--- src/rtl/gate_array_pipe.sv ---
// gate_array_pipe: registered multi-function gate array with valid/ready flow.
//
// NIN operands of WIDTH bits are combined by one of eight gate functions
// (buf, not, and, or, nand, nor, xor, xnor). The result, its complement and
// the op that produced it are presented through a valid/ready output, and
// res_count counts delivered results (wrapping at 16 bits).
//
// Build option: define GATE_ARRAY_PIPE2_EN to insert an operand register
// stage (stage A) ahead of the function/output stage, giving latency 2.
// Without it the function is evaluated straight from in_data/in_op and
// registered into the output stage, giving latency 1.
//
// Handshake semantics (all ports): a transfer happens on a rising clk edge
// where valid && ready. A producer holding valid keeps its payload stable
// until the transfer; ready may depend combinationally on downstream ready
// but never on the same interface's valid. Each stage is a one-entry
// register that accepts new data when empty or when draining in the same
// cycle, so in_ready = !stage_valid || downstream_ready, chained backward.

module gate_array_pipe #(
  parameter int WIDTH = 4,
  parameter int NIN   = 4
) (
  input  logic                 clk,
  input  logic                 rst,
  input  logic                 in_valid,
  output logic                 in_ready,
  input  logic [2:0]           in_op,
  input  logic [NIN*WIDTH-1:0] in_data,
  output logic                 out_valid,
  input  logic                 out_ready,
  output logic [WIDTH-1:0]     out_data,
  output logic [WIDTH-1:0]     out_comp,
  output logic [2:0]           out_op,
  output logic [15:0]          res_count
);

  localparam logic [2:0] OP_BUF  = 3'd0;
  localparam logic [2:0] OP_NOT  = 3'd1;
  localparam logic [2:0] OP_AND  = 3'd2;
  localparam logic [2:0] OP_OR   = 3'd3;
  localparam logic [2:0] OP_NAND = 3'd4;
  localparam logic [2:0] OP_NOR  = 3'd5;
  localparam logic [2:0] OP_XOR  = 3'd6;
  localparam logic [2:0] OP_XNOR = 3'd7;

  // Per-bit reduction across all operands. Operand 0 seeds each accumulator,
  // so with NIN=1 the reductions collapse to operand 0 (or its complement).
  function automatic logic [WIDTH-1:0] gate_eval(
    input logic [2:0]           op,
    input logic [NIN*WIDTH-1:0] data
  );
    logic [WIDTH-1:0] op0;
    logic [WIDTH-1:0] and_r;
    logic [WIDTH-1:0] or_r;
    logic [WIDTH-1:0] xor_r;
    logic [WIDTH-1:0] res;
    op0   = data[WIDTH-1:0];
    and_r = op0;
    or_r  = op0;
    xor_r = op0;
    for (int k = 1; k < NIN; k++) begin
      and_r = and_r & data[k*WIDTH +: WIDTH];
      or_r  = or_r  | data[k*WIDTH +: WIDTH];
      xor_r = xor_r ^ data[k*WIDTH +: WIDTH];
    end
    case (op)
      OP_BUF:  res = op0;
      OP_NOT:  res = ~op0;
      OP_AND:  res = and_r;
      OP_OR:   res = or_r;
      OP_NAND: res = ~and_r;
      OP_NOR:  res = ~or_r;
      OP_XOR:  res = xor_r;
      OP_XNOR: res = ~xor_r;
      default: res = op0;
    endcase
    return res;
  endfunction

  // Output stage registers
  logic             o_valid;
  logic [WIDTH-1:0] o_data;
  logic [2:0]       o_op;

  // Output stage control
  logic             o_ready;
  logic             o_load;
  logic             out_xfer;
  logic [WIDTH-1:0] o_data_d;
  logic [2:0]       o_op_d;

  assign out_xfer = o_valid && out_ready;
  assign o_ready  = !o_valid || out_ready;

`ifdef GATE_ARRAY_PIPE2_EN

  // Stage A: raw operands and op, evaluated one cycle later.
  logic                 a_valid;
  logic [NIN*WIDTH-1:0] a_data;
  logic [2:0]           a_op;
  logic                 a_load;

  assign in_ready = !a_valid || o_ready;
  assign a_load   = in_valid && in_ready;
  assign o_load   = a_valid && o_ready;
  assign o_data_d = gate_eval(a_op, a_data);
  assign o_op_d   = a_op;

  // Stage A register: capture operands on input transfer, empty on drain.
  always_ff @(posedge clk) begin
    if (rst) begin
      a_valid <= 1'b0;
      a_data  <= '0;
      a_op    <= '0;
    end else if (a_load) begin
      a_valid <= 1'b1;
      a_data  <= in_data;
      a_op    <= in_op;
    end else if (o_load) begin
      a_valid <= 1'b0;
    end
  end

`else

  assign in_ready = o_ready;
  assign o_load   = in_valid && in_ready;
  assign o_data_d = gate_eval(in_op, in_data);
  assign o_op_d   = in_op;

`endif

  // Output stage register: load a new result when empty or draining,
  // otherwise hold the current result stable under backpressure.
  always_ff @(posedge clk) begin
    if (rst) begin
      o_valid <= 1'b0;
      o_data  <= '0;
      o_op    <= '0;
    end else if (o_load) begin
      o_valid <= 1'b1;
      o_data  <= o_data_d;
      o_op    <= o_op_d;
    end else if (out_xfer) begin
      o_valid <= 1'b0;
    end
  end

  // Delivered-result counter: one count per output transfer, wraps at 16 bits.
  always_ff @(posedge clk) begin
    if (rst) begin
      res_count <= '0;
    end else if (out_xfer) begin
      res_count <= res_count + 16'd1;
    end
  end

  assign out_valid = o_valid;
  assign out_data  = o_data;
  assign out_comp  = ~o_data;
  assign out_op    = o_op;

endmodule

--- config.mk ---
export PLATFORM = asap7
export DESIGN_NAME = gate_array_pipe
export DESIGN_NICKNAME = d
export VERILOG_FILES = /design/src/rtl/gate_array_pipe.sv
export SDC_FILE = /design/constraint.sdc
export NUM_CORES = 1
export LEC_CHECK = 0
export ABC_CLOCK_PERIOD_IN_PS = 270
export BUFFER_PORTS_ARGS = -buffer_cell BUFx4_ASAP7_75t_R
export CAP_MARGIN = 20
export CORE_ASPECT_RATIO = 0.75
export CORE_MARGIN = 1
export CORE_UTILIZATION = 30
export CORNER = TC
export DETAILED_ROUTE_END_ITERATION = 7
export PLACE_DENSITY = 0.62
export SYNTH_ARGS = -nofsm -noshare
export SYNTH_HDL_FRONTEND = slang
export SYNTH_SLANG_ARGS = --single-unit
--- constraint.sdc ---
# times in ps, capacitances in fF
create_clock -name clk -period 270 [get_ports clk]
set_input_delay 27 -clock clk [delete_from_list [all_inputs] [get_ports clk]]
set_output_delay 27 -clock clk [all_outputs]
set_load 0.5 [all_outputs]
==> metrics.yaml, run 1 <==
design.final.nets: 280
detailedRoute.firstPassIterationCount: 4
ys_async_sr_fraction_pct: 0
post-place-ws_ps: -8.03
intPower_uw: 168
detailedRoute.firstIterationViolations: 48
filler_cell_count: 374
critical_path_required_ps: 308
max-slew-margin-rel_pct: 54.8
final_antenna_net_count: 0
timing.final.hold_violations: 0
cts_buffer_depth: 2
seq_area_frac_synth_pct: 30.2
final_util_pct: 42.0
netlist_area_before_placement_sq_um: 23.2
switchingPower_uw: 58.4
dieWidth_um: 12.2
worst_hold_startpoint: "in_valid"
die_height_um: 9.61
tritoncts: "built"
share_seq_of_total_power_pct: 48.4
yosysMostFrequentCell: "INVx1_ASAP7_75t_R"
synth_top_flop_cell: "DFFHQNx1_ASAP7_75t_R"
reg2regPathDepth: 6
worst_path_most_repeated_cell: "OR5x1_ASAP7_75t_R"
synthToLayoutAreaGrowth_pct: 33.3
critical_path.n_buffers_inverters: 1
drt_wirelength_um: 468
power_density_nw_per_um2: 7320
htree_levels: 1
drc_errors: 0
ioPinCount: 52
synthesis.yosys.warnings: 1
fp.dieArea_sq_um: 117
synth_cell_types: 23
avgRoutedWirePerCell_um: 1.51
wl_m2_um: 213
core_area_sq_um: 73.6
cts_buffers: 3
worst_pin_slew_ps: 145
reg2reg_from: "res_count[3]"
hpwl_um: 375
clock_latency_ps: 50
setup.reg_to_reg.worst_slack_ps: -10
timing.critical_path.slowest_cell_delay_ps: 61
max_freq_mhz: 3580
grt_pass1_wl_um: 775
crit_arrival_ps: 318
rsz_0062_raised_after_global_routing: "true"
cp-start-kind: "register"
power_frac_clock_pct: 22.2
critPathTopFamily: "simple AND/OR/NAND/NOR gates"
final.hold.worst_slack_ps: 5.28
setup_viol: 7
stdcell_area_sq_um: 30.9
max_cap_viol_count: 0
vias: 1832
timing.final.crit_share_pct: 104
placedInstanceArea_sq_um: 30.0
hp-class: "primary input to register"
leakage_uw: 0.0314
detailroute.wirelength.m3_um: 201
power_frac_comb_pct: 29.4
irDropWorstVdd_mv: 3.66
outcome: "complete, but fails checks"
failed_checks: "setup timing"
initial_utilization_pct: 31.5
buffer_ports.inserted: 51
cts_root_buf: "BUFx2_ASAP7_75t_R"
sw_frac_of_total_pct: 25.8
ff_to_ff_end: "res_count[13]"
largest_net_degree_at_the_start_of_global_routing: 24
clock-sinks: 24
final_period_minus_worst_setup_slack_ps: 280
ys_ff_latch: 24
placement_rows: 27
synthTopCellsByCount: "INVx1_ASAP7_75t_R (34), DFFHQNx1_ASAP7_75t_R (24), XNOR2x2_ASAP7_75t_R (20)"
timing.clock.skew_ps: 5.96
gr-usage-all-layers_pct: 5.00
netlist.top_cell.by_area: "DFFHQNx1_ASAP7_75t_R"
number_of_nets_produced_by_synthesis: 219
grt_remaining_overflow: 0
critPathMaxFanout: 8
gpl.final_weighted_congestion: 0.523
critPathCaptureType: "register"
m4_wirelength_um: 27
synthDominantCellAreaShare_pct: 30.2
synth.top_cells.by_area: "DFFHQNx1_ASAP7_75t_R (30%), XNOR2x2_ASAP7_75t_R (14%), AND3x1_ASAP7_75t_R (6.4%), INVx1_ASAP7_75t_R (6.4%), AO21x1_ASAP7_75t_R (4.5%)"
setup_ws_ps: -9.50
whs_endpoint: "out_valid"
series_of_cell_instances_along_the_critical_path: "OR2x2 -> OR5x1 -> BUFx6f -> OR5x1 -> OAI21x1 -> AND3x2"
synth.avg_cell_area_sq_um: 0.118
hold_depth: 3
maxSlewViolCount: 0
via_per_inst: 5.91
grt_pass1_vias: 1772
cpMaxStageDelayCell: "OR5x1_ASAP7_75t_R"
criticalPathCategory: "register to register"
cts.clk_slew.worst_paths_ps: 43
insertedDiodeCount: 0
post_synth_inst_count: 196
post_route_cells_drive_above_1_share_pct: 46.9
-- cell families after synthesis --
logic type | share of synthesized area (%)
and+or+nand+nor | 28.2
buffers and inverters | 9.87
AOI/OAI and AO/OA | 16.4
DFF | 30.2
xor gates and xnor gates | 15.3
-- sequential cells by signal, summed over array words and instances, names as in the netlist --
register and cells:
out_data 4, out_valid 1, res_count 16, out_op 3
-- cell usage in the layout (no fill, tap or decap) --
master / count
AND2x2_ASAP7_75t_R: 8
AND3x1_ASAP7_75t_R: 17
AND3x2_ASAP7_75t_R: 2
AND4x1_ASAP7_75t_R: 5
AO21x1_ASAP7_75t_R: 12
AOI211x1_ASAP7_75t_R: 1
AOI21x1_ASAP7_75t_R: 2
BUFx2_ASAP7_75t_R: 5
BUFx3_ASAP7_75t_R: 11
BUFx4_ASAP7_75t_R: 51
BUFx4f_ASAP7_75t_R: 1
BUFx6f_ASAP7_75t_R: 2
DFFHQNx1_ASAP7_75t_R: 24
INVx1_ASAP7_75t_R: 34
NAND2x1_ASAP7_75t_R: 7
NOR2x1_ASAP7_75t_R: 3
OA211x2_ASAP7_75t_R: 9
OA21x2_ASAP7_75t_R: 2
OA33x2_ASAP7_75t_R: 1
OAI21x1_ASAP7_75t_R: 8
OR2x2_ASAP7_75t_R: 7
OR3x1_ASAP7_75t_R: 9
OR3x2_ASAP7_75t_R: 1
OR4x1_ASAP7_75t_R: 8
OR5x1_ASAP7_75t_R: 4
XNOR2x1_ASAP7_75t_R: 2
XNOR2x2_ASAP7_75t_R: 20
-- worst min-delay path, cell delays in order --
cell	delay, ps
BUFx4_ASAP7_75t_R	27
INVx1_ASAP7_75t_R	12
AOI21x1_ASAP7_75t_R	10
-- layout make-up --
class,instances,area (sq um),share of cell area (%)
multi-input cells,128,13.9,45.0
repair buffers,66,6.60,21.4
flip-flops and latches,24,7.00,22.6
inverters,34,1.49,4.81
well taps,54,1.57,5.09
clock buffers,4,0.335,1.08
-- power groups by stage --
stage                     combinational [uW]  sequential (uW)  clock, uW
final                                   66.4              110       50.2
after global routing                    69.7              110       55.0
after CTS                               67.1              110       51.9
after detailed placement                66.5              114          0
after global placement                  66.3              114          0
after floorplan                         43.4              114          0
-- routing by layer --
metal  global-route usage, %  part of all wire [%]
M7                         0                     0
M6                         0                     0
M5                      2.04                   5.8
M4                      1.53                   5.8
M3                      8.84                    43
M2                      12.0                    46
-- what timing repair did --
| item | CTS | global route |
|---|---|---|
| hold buffers | 2 | 0 |
| gates resized for setup | 0 | 1 |
| setup endpoints to repair | 4 | 6 |
| setup buffers | 0 | 4 |
| endpoints found under the hold margin | 1 | 0 |
| pin swaps | 0 | 3 |
-- stage by stage --
step | std cells | TNS (ps) | total power [uW]
after detailed placement | 300 | -13.7 | 181
after global placement | 300 | -6.86 | 181
after CTS | 306 | -27.3 | 229
final | 310 | -38.0 | 226
after global routing | 310 | -79.2 | 234
after floorplan | 196 | -18.8 | 158
-- how the worst max path moves through the flow --
stage                                to          from  cells past startpoint
after floorplan           res_count[15]  res_count[3]                      6
after global placement    res_count[15]  res_count[3]                      6
after detailed placement  res_count[15]  res_count[3]                      6
after CTS                 res_count[15]  res_count[3]                      6
after global routing      res_count[15]  res_count[3]                      6
final                     res_count[13]  res_count[3]                      6
Note: power is estimated with default switching activity, not from simulation.
==> run 2: changes to the inputs <==
RECOVER_POWER = 100   (was unset)
==> metrics.yaml, run 2 (synthesis results as in run 1) <==
max_cap_viol_count: 0  # unchanged
largest_net_degree_at_the_start_of_global_routing: 24  # unchanged
hp-class: "primary input to register"  # unchanged
placedInstanceArea_sq_um: 30.0  # unchanged
timing.clock.skew_ps: 6.01  # was 5.96 ps
cts_buffer_depth: 2  # unchanged
synthToLayoutAreaGrowth_pct: 33.2  # was 33.3%
intPower_uw: 168  # about the same
core_area_sq_um: 73.6  # unchanged
stdcell_area_sq_um: 30.9  # about the same
final_antenna_net_count: 0  # unchanged
buffer_ports.inserted: 51  # unchanged
multiInputGateArea_sq_um: 13.9  # unchanged
max-slew-margin-rel_pct: 55.3  # was 54.8%
crit_arrival_ps: 318  # about the same
grt_pass1_vias: 1772  # unchanged
rsz_0062_raised_after_global_routing: "true"  # unchanged
power_frac_clock_pct: 22.2  # about the same
critPathMaxFanout: 8  # unchanged
power_density_nw_per_um2: 7320  # about the same
design.final.nets: 280  # unchanged
numPlacedInstances: 300  # unchanged
irDropWorstVdd_mv: 3.66  # about the same
filler_cell_count: 376  # was 374
leakage_uw: 0.0313  # was 0.0314 uW
largest_register_ff_count: 16  # unchanged
drt_wirelength_um: 470  # was 468 um
vias: 1839  # was 1832
failed_checks: "setup timing"  # unchanged
initial_utilization_pct: 31.5  # unchanged
sw_frac_of_total_pct: 25.8  # about the same
htree_levels: 1  # unchanged
outcome: "complete, but fails checks"  # unchanged
via_per_inst: 5.93  # was 5.91
grt_remaining_overflow: 0  # unchanged
ioPinCount: 52  # unchanged
setup_viol: 7  # unchanged
insertedDiodeCount: 0  # unchanged
max_freq_mhz: 3580  # about the same
drc_errors: 0  # unchanged
setup_ws_ps: -9.42  # was -9.50 ps
tritoncts: "built"  # unchanged
hold_depth: 3  # unchanged
power_frac_comb_pct: 29.3  # was 29.4%
layout.cells.non_filler: 310  # unchanged
post_route_cells_drive_above_1_share_pct: 46.9  # unchanged
critical_path_required_ps: 308  # about the same
gr-usage-all-layers_pct: 5.00  # unchanged
final_cell_mix: "BUFx4_ASAP7_75t_R (51), INVx1_ASAP7_75t_R (34), DFFHQNx1_ASAP7_75t_R (24)"  # unchanged
gpl.final_weighted_congestion: 0.523  # unchanged
cp-start-kind: "register"  # unchanged
cts_root_buf: "BUFx2_ASAP7_75t_R"  # unchanged
dieWidth_um: 12.2  # unchanged
grt_pass1_wl_um: 775  # unchanged
die_height_um: 9.61  # unchanged
reg2regPathDepth: 6  # unchanged
hpwl_um: 375  # unchanged
fp.dieArea_sq_um: 117  # unchanged
detailedRoute.firstPassIterationCount: 4  # unchanged
criticalPathCategory: "register to register"  # unchanged
worst_pin_slew_ps: 143  # was 145 ps
avgRoutedWirePerCell_um: 1.52  # was 1.51 um
clock_latency_ps: 50  # about the same
final.hold.worst_slack_ps: 5.16  # was 5.28 ps
switchingPower_uw: 58.4  # about the same
share_seq_of_total_power_pct: 48.5  # was 48.4%
mostFrequentLayoutCell: "BUFx4_ASAP7_75t_R"  # unchanged
timing.final.hold_violations: 0  # unchanged
maxSlewViolCount: 0  # unchanged
regMostFlops: "res_count"  # unchanged
critPathCaptureType: "register"  # unchanged
final_period_minus_worst_setup_slack_ps: 279  # was 280 ps
placement_rows: 27  # unchanged
clock-sinks: 24  # unchanged
timing.final.crit_share_pct: 103  # was 104%
cts_buffers: 3  # unchanged
cts.clk_slew.worst_paths_ps: 43  # about the same
seqCellArea_sq_um: 7.00  # unchanged
detailedRoute.firstIterationViolations: 48  # unchanged
run 2: final cells by class:
| cell class | instances | share of cell area, % |
|---|---|---|
| sequential | 24 | 22.7 |
| clock buffer | 4 | 1.09 |
| inverter | 34 | 4.82 |
| multi-input combinational | 128 | 45.0 |
| timing repair buffer | 66 | 21.3 |
| tap | 54 | 5.10 |
run 2: through the flow:
step | total power [uW] | utilization [%] | setup TNS (ps) | setup WS, ps
after global placement | 181 | 40.8 | -6.86 | -5.02
after detailed placement | 181 | 40.8 | -13.7 | -8.03
final | 226 | 41.9 | -37.9 | -9.42
after global routing | 234 | 41.9 | -79.2 | -15.5
after CTS | 229 | 41.4 | -27.3 | -10.7
after floorplan | 158 | - | -18.8 | -10.2
run 2: power by group through the flow:
stage                     combinational (uW)  sequential [uW]  clock, uW
final                                   66.2              110       50.3
after global routing                    69.5              110       55.0
after CTS                               67.1              110       51.9
after detailed placement                66.5              114          0
after global placement                  66.3              114          0
after floorplan                         43.4              114          0
run 2: final timing paths:
check | from | endpoint | slack [ps]
worst min-delay path | in_valid | out_valid | 5
worst max register to register | res_count[3] | res_count[13] | -9
worst min register to register | res_count[15] | res_count[15] | 69
worst max-delay path | res_count[3] | res_count[13] | -9
run 2: critical path: stages, from the launching register on:
cell,delay [ps]
DFFHQNx1_ASAP7_75t_R,59
OR2x2_ASAP7_75t_R,26
OR5x1_ASAP7_75t_R,50
BUFx6f_ASAP7_75t_R,24
OR5x1_ASAP7_75t_R,61
OAI21x1_ASAP7_75t_R,18
AND3x2_ASAP7_75t_R,29
run 2: per-layer routing:
metal / global-route usage, % / up-vias / routed length (um)
M5: 2.04 / 0 / 27
M7: 0 / - / 0
M3: 8.84 / 77 / 202
M6: 0 / 0 / 0
M4: 1.53 / 28 / 27
M2: 12.0 / 959 / 213
M1: - / 775 / -
run 2: repair_timing:
action                                  CTS  global route
pin swaps                                 0             3
gates cloned                              0             0
gates resized for setup                   0             1
endpoints found under the setup margin    4             6
endpoints found under the hold margin     1             0
setup buffers                             0             4
hold buffers                              2             0
==> run 3: changes to the inputs <==
CORE_UTILIZATION = 48   (was 30)
CTS_BUF_LIST = BUFx8_ASAP7_75t_R BUFx16f_ASAP7_75t_R   (was unset)
PLACE_DENSITY = 0.86   (was 0.62)
SETUP_SLACK_MARGIN = 10.0   (was unset)
==> metrics.yaml, run 3 (synthesis results as in run 1) <==
outcome: "complete, but fails checks"  # unchanged
failed_checks: "setup timing"  # unchanged
initial_utilization_pct: 51.2  # was 31.5%
via_per_inst: 6.12  # was 5.93
leakage_uw: 0.0305  # was 0.0313 uW
final_cell_mix: "BUFx4_ASAP7_75t_R (51), INVx1_ASAP7_75t_R (34), DFFHQNx1_ASAP7_75t_R (24)"  # unchanged
grt_remaining_overflow: 0  # unchanged
detailedRoute.firstPassIterationCount: 2  # was 4
dieWidth_um: 10.0  # was 12.2 um
critical_path.n_buffers_inverters: 1  # unchanged
crit_arrival_ps: 307  # was 318 ps
final_period_minus_worst_setup_slack_ps: 271  # was 279 ps
setup_viol: 2  # was 7
synthToLayoutAreaGrowth_pct: 30.8  # was 33.2%
wl_m2_um: 177  # was 213 um
rsz_0062_raised_after_global_routing: "true"  # unchanged
m4_wirelength_um: 36  # was 27 um
detailedRoute.firstIterationViolations: 66  # was 48
insertedDiodeCount: 0  # unchanged
worst_path_most_repeated_cell: "OR5x1_ASAP7_75t_R"  # unchanged
critPathCaptureType: "register"  # unchanged
ctsResizeCount: 0  # unchanged
layout.cells.non_filler: 294  # was 310
die_height_um: 8.02  # was 9.61 um
series_of_cell_instances_along_the_critical_path: "OR2x2 -> OR5x1 -> BUFx6f -> OR5x1 -> OAI21x1 -> AND3x2"  # unchanged
setup_ws_ps: -0.996  # was -9.42 ps
setup_total_negative_slack_ps: -1.30  # was -37.9 ps
timing.clock.skew_ps: 2.61  # was 6.01 ps
vias: 1800  # was 1839
hpwl_um: 354  # was 375 um
core_area_sq_um: 45.3  # was 73.6 sq um
detailroute.wirelength.m3_um: 194  # was 202 um
avgRoutedWirePerCell_um: 1.47  # was 1.52 um
hp-class: "primary input to register"  # unchanged
max_cap_viol_count: 0  # unchanged
critical_path_required_ps: 306  # was 308 ps
fin_total_pwr_uw: 250  # was 226 uW
placement_rows: 21  # was 27
post-place-ws_ps: -7.62  # was -8.03 ps
drt_wirelength_um: 432  # was 470 um
cts_root_buf: "BUFx8_ASAP7_75t_R"  # was BUFx2_ASAP7_75t_R
tritoncts: "built"  # unchanged
stdcell_area_sq_um: 30.3  # was 30.9 sq um
max-slew-margin-rel_pct: 55.3  # about the same
timing.final.hold_violations: 0  # unchanged
largest_net_degree_at_the_start_of_global_routing: 24  # unchanged
cts_buffers: 3  # unchanged
cts_buffer_depth: 2  # unchanged
fp.dieArea_sq_um: 80.4  # was 117 sq um
cpMaxStageDelayCell: "OR5x1_ASAP7_75t_R"  # unchanged
cts.clk_slew.worst_paths_ps: 18  # was 43 ps
criticalPathCategory: "register to register"  # unchanged
timing.critical_path.slowest_cell_delay_ps: 60  # was 61 ps
clock-sinks: 24  # unchanged
design.final.nets: 276  # was 280
clock_latency_ps: 46  # was 50 ps
regMostFlops: "res_count"  # unchanged
power_density_nw_per_um2: 8250  # was 7320 nW/um^2
grt_pass1_vias: 1713  # was 1772
worst_pin_slew_ps: 143  # about the same
numPlacedInstances: 287  # was 300
max_freq_mhz: 3690  # was 3580 MHz
largest_register_ff_count: 16  # unchanged
post_route_cells_drive_above_1_share_pct: 45.6  # was 46.9%
ioPinCount: 52  # unchanged
grt_pass1_wl_um: 725  # was 775 um
critPathMaxFanout: 6  # was 8
drc_errors: 0  # unchanged
final_antenna_net_count: 0  # unchanged
cp-start-kind: "register"  # unchanged
timing.final.crit_share_pct: 100  # was 103%
irDropWorstVdd_mv: 4.22  # was 3.66 mV
gpl.final_weighted_congestion: 0.508  # was 0.523
placedInstanceArea_sq_um: 29.6  # was 30.0 sq um
mostFrequentLayoutCell: "BUFx4_ASAP7_75t_R"  # unchanged
maxSlewViolCount: 0  # unchanged
htree_levels: 1  # unchanged
critPathTopFamily: "simple AND/OR/NAND/NOR gates"  # unchanged
gr-usage-all-layers_pct: 6.68  # was 5.00%
buffer_ports.inserted: 51  # unchanged
[run 3: repair_timing]
action | 4_1_cts | 5_1_grt
hold buffers | 1 | 0
pin swaps | 3 | 3
hold endpoints to repair | 1 | 0
endpoints found under the setup margin | 6 | 6
setup buffers | 2 | 0
[run 3: final cells by class]
class | instances | area, sq um
fillers | 239 | 15.0
inverters | 34 | 1.49
clock buffers | 3 | 0.525
multi-input cells | 128 | 13.9
flip-flops and latches | 24 | 7.00
clock inverters | 1 | 0.0729
repair buffers | 62 | 6.11
well taps | 42 | 1.22
[run 3: worst paths after layout]
| check | from | depth (start not counted) | endpoint | slack (ps) |
|---|---|---|---|---|
| setup / recovery | res_count[3] | 6 | res_count[15] | -1 |
| hold / removal | rst | 3 | out_valid | 11 |
| setup reg to reg | res_count[3] | 6 | res_count[15] | -1 |
| hold reg to reg | res_count[11] | 2 | res_count[11] | 72 |
[run 3: layer usage]
metal / vias to the layer above / part of all wire [%] / track usage (%)
M1: 766 / - / -
M2: 915 / 41 / 15.9
M3: 90 / 45 / 11.8
M4: 29 / 8.3 / 2.64
M5: 0 / 5.8 / 2.55
M6: 0 / 0 / 0
M7: - / 0 / 0
[run 3: worst reg2reg max path, stage delays in order (launching register included)]
cell and delay, ps:
DFFHQNx1_ASAP7_75t_R 54, OR2x2_ASAP7_75t_R 27, OR5x1_ASAP7_75t_R 50, BUFx6f_ASAP7_75t_R 22, OR5x1_ASAP7_75t_R 61, OAI21x1_ASAP7_75t_R 18
AND3x2_ASAP7_75t_R 29
[run 3: stage by stage]
| stage | hold WS [ps] | utilization [%] |
|---|---|---|
| global route | 11.3 | 66.9 |
| detailed placement | 46.3 | 65.3 |
| CTS | 10.8 | 67.1 |
| floorplan | 21.7 | - |
| global placement | 46.2 | 65.3 |
| finish | 10.7 | 66.9 |
[run 3: where the power goes]
part | internal (uW) | leakage, uW | switching [uW]
combinational | 41.0 | 0.0244 | 24.8
clock | 39.5 | 0.000793 | 34.2
sequential | 109 | 0.00532 | 1.48
total | 190 | 0.0305 | 60.6
